--- config.mk ---
export PLATFORM = asap7
export DESIGN_NAME = pipe_scheduler_flat
export DESIGN_NICKNAME = d
export VERILOG_FILES = /design/src/rtl/pipe_scheduler_if.sv /design/src/rtl/pipe_scheduler.sv /design/src/flat_wrapper.sv
export SDC_FILE = /design/constraint.sdc
export NUM_CORES = 1
export LEC_CHECK = 0
export BUFFER_PORTS_ARGS = -buffer_cell BUFx2_ASAP7_75t_R
export CAP_MARGIN = 20
export CORE_MARGIN = 2
export CORE_UTILIZATION = 45
export CORNER = WC
export CTS_CLUSTER_SIZE = 28
export DETAILED_ROUTE_END_ITERATION = 10
export PLACE_DENSITY_LB_ADDON = 0.3
export SETUP_SLACK_MARGIN = 2.0
export SLEW_MARGIN = 20
export SYNTH_ARGS = -nofsm -noshare
export SYNTH_HDL_FRONTEND = slang
export SYNTH_SLANG_ARGS = --single-unit
--- constraint.sdc ---
# times in ps, capacitances in fF
create_clock -name clock -period 625 [get_ports clock]
set_input_delay 187.5 -clock clock [delete_from_list [all_inputs] [get_ports clock]]
set_output_delay 187.5 -clock clock [all_outputs]
set_load 2 [all_outputs]
--- src/rtl/pipe_scheduler_if.sv ---
// Handshake bundle between the frame/game-state source and the pipe scheduler.
`timescale 1ns/1ps
interface pipe_scheduler_if;
  logic               frame_tick;
  logic [1:0]         game_status;
  logic signed [10:0] oxbuf;
  logic [10:0]        oybuf;
  logic               pipe_refresh;

  modport master (
    output frame_tick, game_status,
    input  oxbuf, oybuf, pipe_refresh
  );

  modport slave (
    input  frame_tick, game_status,
    output oxbuf, oybuf, pipe_refresh
  );
endinterface

--- src/rtl/pipe_scheduler.sv ---
// Pipe obstacle scheduler: scrolls the pipe left once per movement step while playing and
// respawns it at the right edge with an LFSR-derived gap height.
`timescale 1ns/1ps
module pipe_scheduler #(
  parameter int         SCREEN_W        = 640,
  parameter int         PIPE_W          = 64,
  parameter int         STEP            = 2,
  parameter int         FRAMES_PER_STEP = 1,
  parameter int         Y_INIT          = 200,
  parameter int         Y_MIN           = 80,
  parameter logic [7:0] LFSR_SEED       = 8'hA5
) (
  input logic             clock,
  input logic             reset,
  pipe_scheduler_if.slave bus
);

  localparam int CNT_W = (FRAMES_PER_STEP > 1) ? $clog2(FRAMES_PER_STEP) : 1;
  localparam logic [CNT_W-1:0]  CNT_MAX = CNT_W'(FRAMES_PER_STEP - 1);
  localparam logic signed [10:0] X_SPAWN = 11'(SCREEN_W);
  localparam logic signed [10:0] X_LIMIT = 11'(-PIPE_W);
  localparam logic signed [10:0] X_STEP  = 11'(STEP);
  localparam logic [10:0]        Y_RESET = 11'(Y_INIT);
  localparam logic [10:0]        Y_BASE  = 11'(Y_MIN);

  typedef enum logic [1:0] {
    IDLE   = 2'd0,
    RUN    = 2'd1,
    FREEZE = 2'd2
  } state_t;

  state_t             r_state;
  logic signed [10:0] r_oxbuf;
  logic [10:0]        r_oybuf;
  logic               r_refresh;
  logic [CNT_W-1:0]   r_frameCnt;
  logic [7:0]         r_lfsr;

  state_t             w_nextState;
  logic signed [10:0] w_nextX;
  logic               w_respawn;
  logic               w_stepDue;
  logic [7:0]         w_lfsrNext;
  logic [10:0]        w_respawnY;

  assign bus.oxbuf        = r_oxbuf;
  assign bus.oybuf        = r_oybuf;
  assign bus.pipe_refresh = r_refresh;

  // The status seen on an edge decides that edge's behaviour, so decode it combinationally.
  always_comb begin
    w_nextState = IDLE;
    case (bus.game_status)
      2'd2:    w_nextState = RUN;
      2'd3:    w_nextState = FREEZE;
      default: w_nextState = IDLE;
    endcase
    w_stepDue  = (r_frameCnt == CNT_MAX);
    w_nextX    = r_oxbuf - X_STEP;
    w_respawn  = (w_nextX <= X_LIMIT);
    w_lfsrNext = {r_lfsr[6:0], r_lfsr[7] ^ r_lfsr[5] ^ r_lfsr[4] ^ r_lfsr[3]};
    w_respawnY = Y_BASE + {3'b000, r_lfsr};
  end

  always_ff @(posedge clock or posedge reset) begin
    if (reset) begin
      r_state    <= IDLE;
      r_oxbuf    <= X_SPAWN;
      r_oybuf    <= Y_RESET;
      r_refresh  <= 1'b0;
      r_frameCnt <= '0;
      r_lfsr     <= LFSR_SEED;
    end else begin
      r_state   <= w_nextState;
      r_refresh <= 1'b0;
      if (bus.frame_tick) begin
        r_lfsr <= w_lfsrNext;
      end
      case (w_nextState)
        IDLE: begin
          // Positions are constant while idle; only reload them when leaving another state.
          if (r_state != IDLE) begin
            r_oxbuf    <= X_SPAWN;
            r_oybuf    <= Y_RESET;
            r_frameCnt <= '0;
          end
        end
        RUN: begin
          if (bus.frame_tick) begin
            if (w_stepDue) begin
              r_frameCnt <= '0;
              if (w_respawn) begin
                r_oxbuf   <= X_SPAWN;
                r_oybuf   <= w_respawnY;
                r_refresh <= 1'b1;
              end else begin
                r_oxbuf <= w_nextX;
              end
            end else begin
              r_frameCnt <= r_frameCnt + CNT_W'(1);
            end
          end
        end
        default: begin
        end
      endcase
    end
  end

endmodule

--- src/flat_wrapper.sv ---
// flat-port wrapper written by rule: the top's interface ports become plain ports
module pipe_scheduler_flat 
#(
  parameter int         SCREEN_W        = 640,
  parameter int         PIPE_W          = 64,
  parameter int         STEP            = 2,
  parameter int         FRAMES_PER_STEP = 1,
  parameter int         Y_INIT          = 200,
  parameter int         Y_MIN           = 80,
  parameter logic [7:0] LFSR_SEED       = 8'hA5
)
  (clock, reset, bus_frame_tick, bus_game_status, bus_oxbuf, bus_oybuf, bus_pipe_refresh);
  pipe_scheduler_if bus_i ();
  input logic clock;
  input logic reset;
  input wire logic [$bits(bus_i.frame_tick)-1:0] bus_frame_tick;
  input wire logic [$bits(bus_i.game_status)-1:0] bus_game_status;
  output wire logic [$bits(bus_i.oxbuf)-1:0] bus_oxbuf;
  output wire logic [$bits(bus_i.oybuf)-1:0] bus_oybuf;
  output wire logic [$bits(bus_i.pipe_refresh)-1:0] bus_pipe_refresh;
  assign bus_i.frame_tick = bus_frame_tick;
  assign bus_i.game_status = bus_game_status;
  assign bus_oxbuf = bus_i.oxbuf;
  assign bus_oybuf = bus_i.oybuf;
  assign bus_pipe_refresh = bus_i.pipe_refresh;
  pipe_scheduler #(.SCREEN_W(SCREEN_W), .PIPE_W(PIPE_W), .STEP(STEP), .FRAMES_PER_STEP(FRAMES_PER_STEP), .Y_INIT(Y_INIT), .Y_MIN(Y_MIN), .LFSR_SEED(LFSR_SEED)) u_core (.clock(clock), .reset(reset), .bus(bus_i));
endmodule
==> reports/results.ini, run 1 <==
[yosys]
synth_seq_cells=30
synth_flop_cell=DFFASRHQNx1
syn_inst=158
synth.avg_cell_area_sq_um=0.151
async_flop_share_pct=100
syn_area_sq_um=23.9
synth-seq-area-share_pct=47.5
yosys_warnings=1
yosysUniqueCellTypes=36

[floorplan]
io-pin-count=28
start_util_pct=47.1
coreArea_sq_um=50.8
num_rows=26
die_y_microns=11.3
die-width_microns=11.3
die_area_sq_um=127

[critical_path]
r2r_start=u_core.bus.oxbuf[6]$_DFFE_PP0P_
cp_data_arrival_time_ps=281
critPathRequiredTime_ps=438
critical_path_class=reg -> out
worstPathMaxFanout=5
endpoint_kind=primary output
r2r_setup_slack_ps=185
start_kind=flip-flop
ff2ff_path_depth=5
rr_endpoint=u_core.bus.oxbuf[8]$_DFFE_PP0P_

[grt]
m3_usage_pct=7.69
grt_pass1_vias=1349
grt_use_m2_pct=9.14
grt_use_m4_pct=1.99
grt_max_degree=31
busiest_layer=M2
groute.usage.overall_pct=4.12
globalRouteOverflowTotal=0
grt_pass1_wl_microns=668

[finish]
drive_gt1_share_pct=33.8
area_growth_pct=17.3
final.fill_count=294
nets=214
layout.cells.non_filler=262
num_antenna_cells=0
utilization_pct=55.3
fin_area_sq_um=28.1

[timing]
timing.fmax_ghz=2.13
hold-worst-slack_ps=83.5
setup_slack_ps=157
finalCritPeriodShare_pct=75.0
grt_setup_unrepaired=no
finalSetupTns_ps=0
min_period_ps=468
clock_skew_ps=7.61
maxSlewViolCount=0
setup_violations=0
relSlewSlack_pct=31.8
tightest_slew_ps=218
final_hold_viol_count=0

[drt]
initialDrtViolationCount=50
wl_microns=405
drc_errors=0
viasPerCell=5.61
vias=1470
drt-pass1-iter-count=2
ant_nets=0
routedWlPerCell_microns=1.55

[outcome]
status=completed

[min_path]
worstHoldEndpoint=u_core.bus.oybuf[6]$_DFFE_PP1P_
holdPathStages=1
hp-start=u_core.bus.oybuf[6]$_DFFE_PP1P_
hold_class=reg -> reg

[clock_network]
clockBufferDepth=2
cts_tree=done
clock-sinks=30
cts_resized=0
cts_setup_buffers=0
numCtsBuffers=5
path_clk_slew_ps=43
htree_num_levels=2
holdBufCountCts=0
clk_latency_ps=73
root_buffer=BUFx2

[power]
powerDensity_nw_per_um2=4550
p_leak_nw=272
worst_ir_drop_vdd_mv=0.998
power_uw=128

[place]
numPortBuffers=24
placed_area_sq_um=27.3
pre_cts_slack_ps=121
hpwlAfterDp_microns=314
dp_cells=254
gp_congestion=0.518

[flow_run]
cap_violations=0

[power by group]
group / internal [mW] / total (mW) / switching (mW) / leakage (nW)
clock network: 0.0170 / 0.0314 / 0.0144 / 13.2
logic: 0.0230 / 0.0445 / 0.0212 / 188
registers: 0.0436 / 0.0517 / 0.00803 / 70.4
total: 0.0836 / 0.128 / 0.0437 / 272
[area by class of cell]
class                      instances  area [sq um]  share of cell area (%)
sequential                        30          11.4                    40.5
multi-input combinational         84          9.80                    34.9
timing repair buffer              24          1.75                    6.23
tap                               52          1.52                    5.40
tie                               33          1.44                    5.14
inverter                          31          1.37                    4.88
clock buffer                       8         0.816                    2.91
[critical path: stages, from the launching register on]
cell and delay, ps:
DFFASRHQNx1 123, INVx1 42, BUFx2 42
[cells in the final DEF (no fill, tap or decap), drive strengths merged, types with 3 or more instances in the layout]
| master | instances |
|---|---|
| TIEHI | 30 |
| BUF | 32 |
| AND3 | 7 |
| XNOR2 | 7 |
| NAND2 | 12 |
| TIELO | 3 |
| AND2 | 5 |
| NOR2 | 5 |
| AO22 | 5 |
| OA21 | 11 |
| AND4 | 4 |
| AO21 | 7 |
| DFFASRHQN | 30 |
| OR2 | 3 |
| INV | 31 |
| AOI21 | 3 |
| AOI22 | 4 |
[flip-flops by register name (all words and copies together), names as in the netlist]
| register | flops |
|---|---|
| u_core.r_lfsr | 8 |
| u_core.bus.oxbuf | 10 |
| u_core.bus.pipe_refresh | 1 |
| u_core.r_state | 2 |
| u_core.bus.oybuf | 9 |
[synthesized netlist by cell type, types with 2 or more instances]
cell type	number	area, sq um
AND2x2	5	0.437
AND3x1	6	0.525
AND4x1	2	0.204
AND4x2	2	0.233
AO21x1	6	0.525
AO22x2	5	0.729
AOI21x1	3	0.350
AOI22x1	4	0.583
BUFx2	4	0.292
BUFx6f	3	0.437
DFFASRHQNx1	30	11.4
INVx1	31	1.36
NAND2x1	11	0.962
NOR2x1	5	0.437
OA21x2	11	1.12
OAI22x1	2	0.292
OR2x6	2	0.350
OR4x1	2	0.204
XNOR2x2	7	1.12
[layer usage]
metal  up-vias  wire [microns]
M1         571               -
M2         813             164
M3          66             188
M4          20              38
M5           0              14
M6           0               0
M7           -               0
[logic make-up (layout without fill, tap and decap cells)]
kind of cell    count (synthesis)  after routing  share of synthesized area (%)
buf+inv                        42             63                           11.2
simple gates                   41             41                           18.2
compound gates                 36             36                           18.0
flops                          30             30                           47.5
xor+xnor                        7              7                           4.69
other cells                     2             33                          0.366
[how the worst max path moves through the flow]
| stage | start | endpoint | slack (ps) | cells past startpoint |
|---|---|---|---|---|
| after floorplan | bus_frame_tick | u_core.bus.oxbuf[8]$_DFFE_PP0P_ | 180 | 7 |
| after global placement | bus_frame_tick | u_core.bus.oybuf[8]$_DFFE_PP0P_ | 125 | 5 |
| after detailed placement | bus_frame_tick | u_core.bus.oybuf[8]$_DFFE_PP0P_ | 121 | 5 |
| after CTS | u_core.bus.oxbuf[1]$_DFFE_PP0P_ | bus_oxbuf[1] | 156 | 2 |
| after global routing | u_core.bus.oxbuf[1]$_DFFE_PP0P_ | bus_oxbuf[1] | 144 | 2 |
| final | u_core.bus.oxbuf[1]$_DFFE_PP0P_ | bus_oxbuf[1] | 157 | 2 |
Note: power is estimated with default switching activity, not from simulation.
==> run 2, diff against run 1 <==
--- a/config.mk
+++ b/config.mk
@@ -5,6 +5,7 @@
 export SDC_FILE = /design/constraint.sdc
 export NUM_CORES = 1
 export LEC_CHECK = 0
+export ABC_AREA = 1
 export BUFFER_PORTS_ARGS = -buffer_cell BUFx2_ASAP7_75t_R
 export CAP_MARGIN = 20
 export CORE_MARGIN = 2
==> constraint.sdc (replaced) <==
# times in ps, capacitances in fF
create_clock -name clock -period 450 [get_ports clock]
set_input_delay 135 -clock clock [delete_from_list [all_inputs] [get_ports clock]]
set_output_delay 135 -clock clock [all_outputs]
set_load 2 [all_outputs]
==> reports/results.ini, run 2 <==
[floorplan]
die-width_microns=11.8
io-pin-count=28
die_y_microns=11.8
coreArea_sq_um=58.4
start_util_pct=47.2
die_area_sq_um=140
num_rows=28

[drt]
drc_errors=0
ant_nets=0
vias=1820
initialDrtViolationCount=58
drt-pass1-iter-count=3
routedWlPerCell_microns=1.46
viasPerCell=5.43
wl_microns=489

[place]
hpwlAfterDp_microns=398
gp_congestion=0.561
pre_cts_slack_ps=-9.46
placed_area_sq_um=33.5
numPortBuffers=24

[clock_network]
clock-sinks=30
htree_num_levels=2
clockBufferDepth=2
root_buffer=BUFx2
numCtsBuffers=5
clk_latency_ps=76
cts_tree=done
path_clk_slew_ps=51

[finish]
area_growth_pct=28.5
final_common_cell=BUFx2
final_cell_mix=47 x BUFx2, 30 x DFFASRHQNx1, 30 x TIEHIx1, 27 x INVx1, 22 x OAI21x1
nets=283
fin_area_sq_um=35.4
num_antenna_cells=0
largest_reg_flops=10
drive_gt1_share_pct=37.6

[yosys]
yosysMostFrequentCell=DFFASRHQNx1
yosys_warnings=1
synth_flop_cell=DFFASRHQNx1
synth.top_cell.area_share_pct=41.3
synth_common_cells=30 x DFFASRHQNx1, 29 x INVx1, 22 x OAI21x1, 16 x NOR2x1, 15 x NAND2x1
synth_area_leaders=DFFASRHQNx1 41%, OAI21x1 9.3%, XOR2x2 7.0%, NOR2x1 5.1%, NAND2x1 4.8%
syn_area_sq_um=27.5
synth_seq_cells=30
yosysUniqueCellTypes=29
syn_inst=191
yosysTopAreaCell=DFFASRHQNx1
synth-seq-area-share_pct=41.3
async_flop_share_pct=100
synth.avg_cell_area_sq_um=0.144

[critical_path]
r2r_start=u_core.bus.oxbuf[2]$_DFFE_PP0P_
cp_data_arrival_time_ps=500
r2r_setup_slack_ps=-5
worstPathMaxFanout=7
crit_chain=BUFx3 > AND2x2 > NAND2x2 > OAI21x1 > NAND2x1 > NAND2x1 > NOR2x1 > NAND2x1 > AOI21x1 > BUFx6f > OAI21x1 > OAI21x1
rr_endpoint=u_core.bus.oybuf[0]$_DFFE_PP0P_
ff2ff_path_depth=12
endpoint_kind=flip-flop
max_stage_delay_ps=115
start_kind=flip-flop
critical_path_class=reg -> reg
worst_path_max_delay_cell=DFFASRHQNx1
critPathRequiredTime_ps=496

[timing]
finalCritPeriodShare_pct=101
relSlewSlack_pct=45.4
hold-worst-slack_ps=88.6
timing.fmax_ghz=2.20
clock_skew_ps=8.70
final_hold_viol_count=0
min_period_ps=455
tightest_slew_ps=175
maxSlewViolCount=0
setup_violations=6
finalSetupTns_ps=-13.7
grt_setup_unrepaired=yes
setup_slack_ps=-4.52

[power]
worst_ir_drop_vdd_mv=1.61
power.internal_uw=161
pwr-share-comb_pct=54.6
clkPwrFrac_pct=17.1
p_leak_nw=365
switching_share_pct=40.2
switching_power_uw=109
powerDensity_nw_per_um2=7650
p_seq_share_pct=28.3

[grt]
grt_max_degree=24
groute.usage.overall_pct=4.59
globalRouteOverflowTotal=0
grt_pass1_wl_microns=827
grt_pass1_vias=1750

[min_path]
hold_class=in -> async

[outcome]
status=complete, but fails checks
violations=setup timing

[flow_run]
cap_violations=0

## run 2: how the worst max path moves through the flow
| stage | slack [ps] | cells after the start | startpoint | to |
|---|---|---|---|---|
| finish | -5 | 12 | u_core.bus.oxbuf[2]$_DFFE_PP0P_ | u_core.bus.oybuf[0]$_DFFE_PP0P_ |
| detailed placement | -9 | 12 | u_core.bus.oxbuf[2]$_DFFE_PP0P_ | u_core.bus.oybuf[0]$_DFFE_PP0P_ |
| global placement | -9 | 12 | u_core.bus.oxbuf[2]$_DFFE_PP0P_ | u_core.bus.oybuf[0]$_DFFE_PP0P_ |
| global route | -25 | 13 | u_core.bus.oxbuf[1]$_DFFE_PP0P_ | u_core.bus.oybuf[0]$_DFFE_PP0P_ |
| CTS | -5 | 10 | u_core.bus.oxbuf[2]$_DFFE_PP0P_ | u_core.bus.oybuf[7]$_DFFE_PP1P_ |
| floorplan | -42 | 10 | u_core.bus.oxbuf[3]$_DFFE_PP0P_ | u_core.bus.oybuf[0]$_DFFE_PP0P_ |
## run 2: stage by stage
step	power [mW]	instances	util, %
floorplan	0.185	222	-
global placement	0.213	319	57.4
detailed placement	0.214	319	57.4
CTS	0.268	332	59.9
global route	0.282	335	60.6
finish	0.271	335	60.6
## run 2: worst max-delay path: cells and delay by family, from the launching register on
family	cells	cell delay, ps
and+or+nand+nor	6	143
DFF	1	115
buffers and inverters	2	84
AOI/OAI and AO/OA	4	81
## run 2: power groups by stage
stage	combinational, mW	sequential [mW]	clock, mW
2_1_floorplan	0.106	0.0790	0
3_3_place_gp	0.135	0.0781	0
3_5_place_dp	0.136	0.0783	0
4_1_cts	0.144	0.0768	0.0464
5_1_grt	0.156	0.0775	0.0486
6_report	0.148	0.0766	0.0463
## run 2: logic make-up after synthesis
logic type / count (synthesis) / share of synthesized area, %
other: 2 / 0.318
xor gates and xnor gates: 13 / 7.62
buffers and inverters: 42 / 9.00
AOI/OAI and AO/OA: 49 / 20.0
and+or+nand+nor: 55 / 21.8
DFF: 30 / 41.3
## run 2: final cells by class
cell class,instances,area (sq um)
Sequential cell,30,11.4
Inverter,32,1.49
Tap cell,56,1.63
Timing Repair Buffer,59,4.96
Fill cell,338,23.0
Multi-Input combinational cell,117,13.7
Clock buffer,7,0.773
Tie cell,33,1.44
Clock inverter,1,0.0729
## run 2: routing by layer
metal / global-route usage [%] / part of all wire, % / vias up / wire length, microns
M5: 1.04 / 2.2 / 0 / 11
M7: 0 / 0 / - / 0
M4: 1.73 / 7.2 / 23 / 35
M3: 9.54 / 52 / 70 / 255
M6: 0 / 0 / 0 / 0
M1: - / - / 729 / -
M2: 9.96 / 38 / 998 / 186
## run 2: repair_timing
| action | in CTS | in global routing |
|---|---|---|
| endpoints found under the hold margin | 0 | 0 |
| endpoints found under the setup margin | 14 | 22 |
| cloned | 1 | 0 |
| resized for setup | 7 | 8 |
| pin swaps | 5 | 2 |
| setup buffers | 4 | 3 |
| hold buffers | 0 | 0 |
==> run 3, diff against run 2 <==
--- a/config.mk
+++ b/config.mk
@@ -14,6 +14,7 @@
 export CTS_CLUSTER_SIZE = 28
 export DETAILED_ROUTE_END_ITERATION = 10
 export PLACE_DENSITY_LB_ADDON = 0.3
+export REMOVE_ABC_BUFFERS = 1
 export SETUP_SLACK_MARGIN = 2.0
 export SLEW_MARGIN = 20
 export SYNTH_ARGS = -nofsm -noshare
==> reports/results.ini, run 3 (synthesized netlist as in run 2, its figures left out) <==
[outcome]
status=complete, but fails checks
violations=setup timing

[power]
power.internal_uw=159
p_seq_share_pct=28.9
switching_share_pct=39.9
powerDensity_nw_per_um2=7510
pwr-share-comb_pct=54.5
worst_ir_drop_vdd_mv=1.67
switching_power_uw=106
clkPwrFrac_pct=16.6
p_leak_nw=364

[timing]
maxSlewViolCount=0
final_hold_viol_count=0
setup_slack_ps=-9.21
min_period_ps=459
hold-worst-slack_ps=93.6
timing.fmax_ghz=2.18
grt_setup_unrepaired=yes
tightest_slew_ps=221
finalCritPeriodShare_pct=102
setup_violations=13
relSlewSlack_pct=30.9
clock_skew_ps=7.57
finalSetupTns_ps=-74.7

[place]
hpwlAfterDp_microns=386
numPortBuffers=24
gp_congestion=0.552
placed_area_sq_um=33.4

[drt]
ant_nets=0
drc_errors=0
drt-pass1-iter-count=2
routedWlPerCell_microns=1.43
viasPerCell=5.39
initialDrtViolationCount=28
vias=1806
wl_microns=479

[finish]
num_antenna_cells=0
area_growth_pct=28.2
fin_area_sq_um=35.3
final.fill_count=331
nets=283
final_cell_mix=48 x BUFx2, 30 x DFFASRHQNx1, 30 x TIEHIx1, 27 x INVx1, 22 x OAI21x1
final_common_cell=BUFx2
drive_gt1_share_pct=37.3
utilization_pct=60.5
largest_reg_flops=10

[critical_path]
cp_data_arrival_time_ps=503
rr_endpoint=u_core.bus.oybuf[7]$_DFFE_PP1P_
worstPathMaxFanout=7
start_kind=flip-flop
r2r_start=u_core.bus.oxbuf[4]$_DFFE_PP0P_
critical_path_class=reg -> reg
critPathRequiredTime_ps=494
endpoint_kind=flip-flop
r2r_setup_slack_ps=-9
ff2ff_path_depth=10

[grt]
grt_max_degree=31
busiest_layer=M3
grt_pass1_vias=1737
groute.usage.overall_pct=4.44
grt_pass1_wl_microns=793
m3_usage_pct=9.47
grt_use_m2_pct=8.72
grt_use_m4_pct=2.20
globalRouteOverflowTotal=0

[floorplan]
die_y_microns=11.8
die-width_microns=11.8
start_util_pct=47.2
die_area_sq_um=140
num_rows=28
io-pin-count=28
coreArea_sq_um=58.4

[clock_network]
numCtsBuffers=5
holdBufCountCts=0
clockBufferDepth=2
path_clk_slew_ps=44
clk_latency_ps=73
root_buffer=BUFx2
cts_tree=done
clock-sinks=30
htree_num_levels=2

[min_path]
worstHoldEndpoint=u_core.r_state[1]$_DFF_PP0_
hold_class=in -> reg
hp-start=bus_game_status[0]
holdPathStages=2

[flow_run]
cap_violations=0

-- run 3: changes by cell type in the layout (fill, tap and decap cells not counted), sizes merged --
cell | before | now
BUF | 66 | 67
INV | 33 | 32
-- run 3: area by class of cell --
class                   instances  area, sq um  area share (%)
clock buffers                   8        0.816            2.31
inverters                      32         1.49            4.21
multi-input cells             117         13.6            38.5
flip-flops and latches         30         11.4            32.2
well taps                      56         1.63            4.62
tie cells                      33         1.44            4.09
repair buffers                 59         4.96            14.0
-- run 3: stage by stage --
| stage | std cells | total power, mW | setup slack, ps |
|---|---|---|---|
| 6_report | 335 | 0.265 | -9.21 |
| 5_1_grt | 335 | 0.277 | -29.8 |
| 4_1_cts | 330 | 0.259 | -14.6 |
| 3_5_place_dp | 318 | 0.212 | -11.0 |
| 3_3_place_gp | 318 | 0.212 | -7.52 |
| 2_1_floorplan | 212 | 0.180 | -81.5 |
-- run 3: critical path: stages, from the launching register on --
cell         delay (ps)
DFFASRHQNx1         113
NAND2x2              45
NOR3x2               41
XOR2x2               58
NOR2x1               18
NAND2x1              20
NOR2x1               21
OAI21x1              31
NAND2x2              25
BUFx6f               37
OAI21x1              18
-- run 3: metal layers --
| layer | up-vias | share of wire, % | wire length, microns |
|---|---|---|---|
| M1 | 731 | - | - |
| M2 | 983 | 36 | 173 |
| M3 | 70 | 53 | 252 |
| M4 | 22 | 7.9 | 38 |
| M5 | 0 | 2.9 | 14 |
| M6 | 0 | 0 | 0 |
| M7 | - | 0 | 0 |
-- run 3: timing repair --
action | CTS | global route
pin swaps | 12 | 3
resized for setup | 5 | 11
setup endpoints to repair | 19 | 24
setup buffers | 4 | 5
-- run 3: how the worst max path moves through the flow --
stage / cells past startpoint / from / slack, ps / to
floorplan: 7 / bus_game_status[1] / -81 / u_core.bus.oxbuf[2]$_DFFE_PP0P_
global placement: 10 / u_core.bus.oxbuf[4]$_DFFE_PP0P_ / -8 / u_core.bus.oybuf[6]$_DFFE_PP1P_
detailed placement: 10 / u_core.bus.oxbuf[4]$_DFFE_PP0P_ / -11 / u_core.bus.oybuf[3]$_DFFE_PP1P_
CTS: 10 / u_core.bus.oxbuf[2]$_DFFE_PP0P_ / -15 / u_core.bus.oybuf[7]$_DFFE_PP1P_
global route: 10 / u_core.bus.oxbuf[3]$_DFFE_PP0P_ / -30 / u_core.bus.oybuf[6]$_DFFE_PP1P_
finish: 10 / u_core.bus.oxbuf[4]$_DFFE_PP0P_ / -9 / u_core.bus.oybuf[7]$_DFFE_PP1P_
-- run 3: power by group through the flow --
| stage | Combinational (mW) | Clock (mW) | Sequential (mW) |
|---|---|---|---|
| CTS | 0.137 | 0.0445 | 0.0780 |
| detailed placement | 0.133 | 0 | 0.0795 |
| floorplan | 0.0971 | 0 | 0.0828 |
| global placement | 0.132 | 0 | 0.0792 |
| global route | 0.153 | 0.0465 | 0.0777 |
| finish | 0.145 | 0.0441 | 0.0767 |
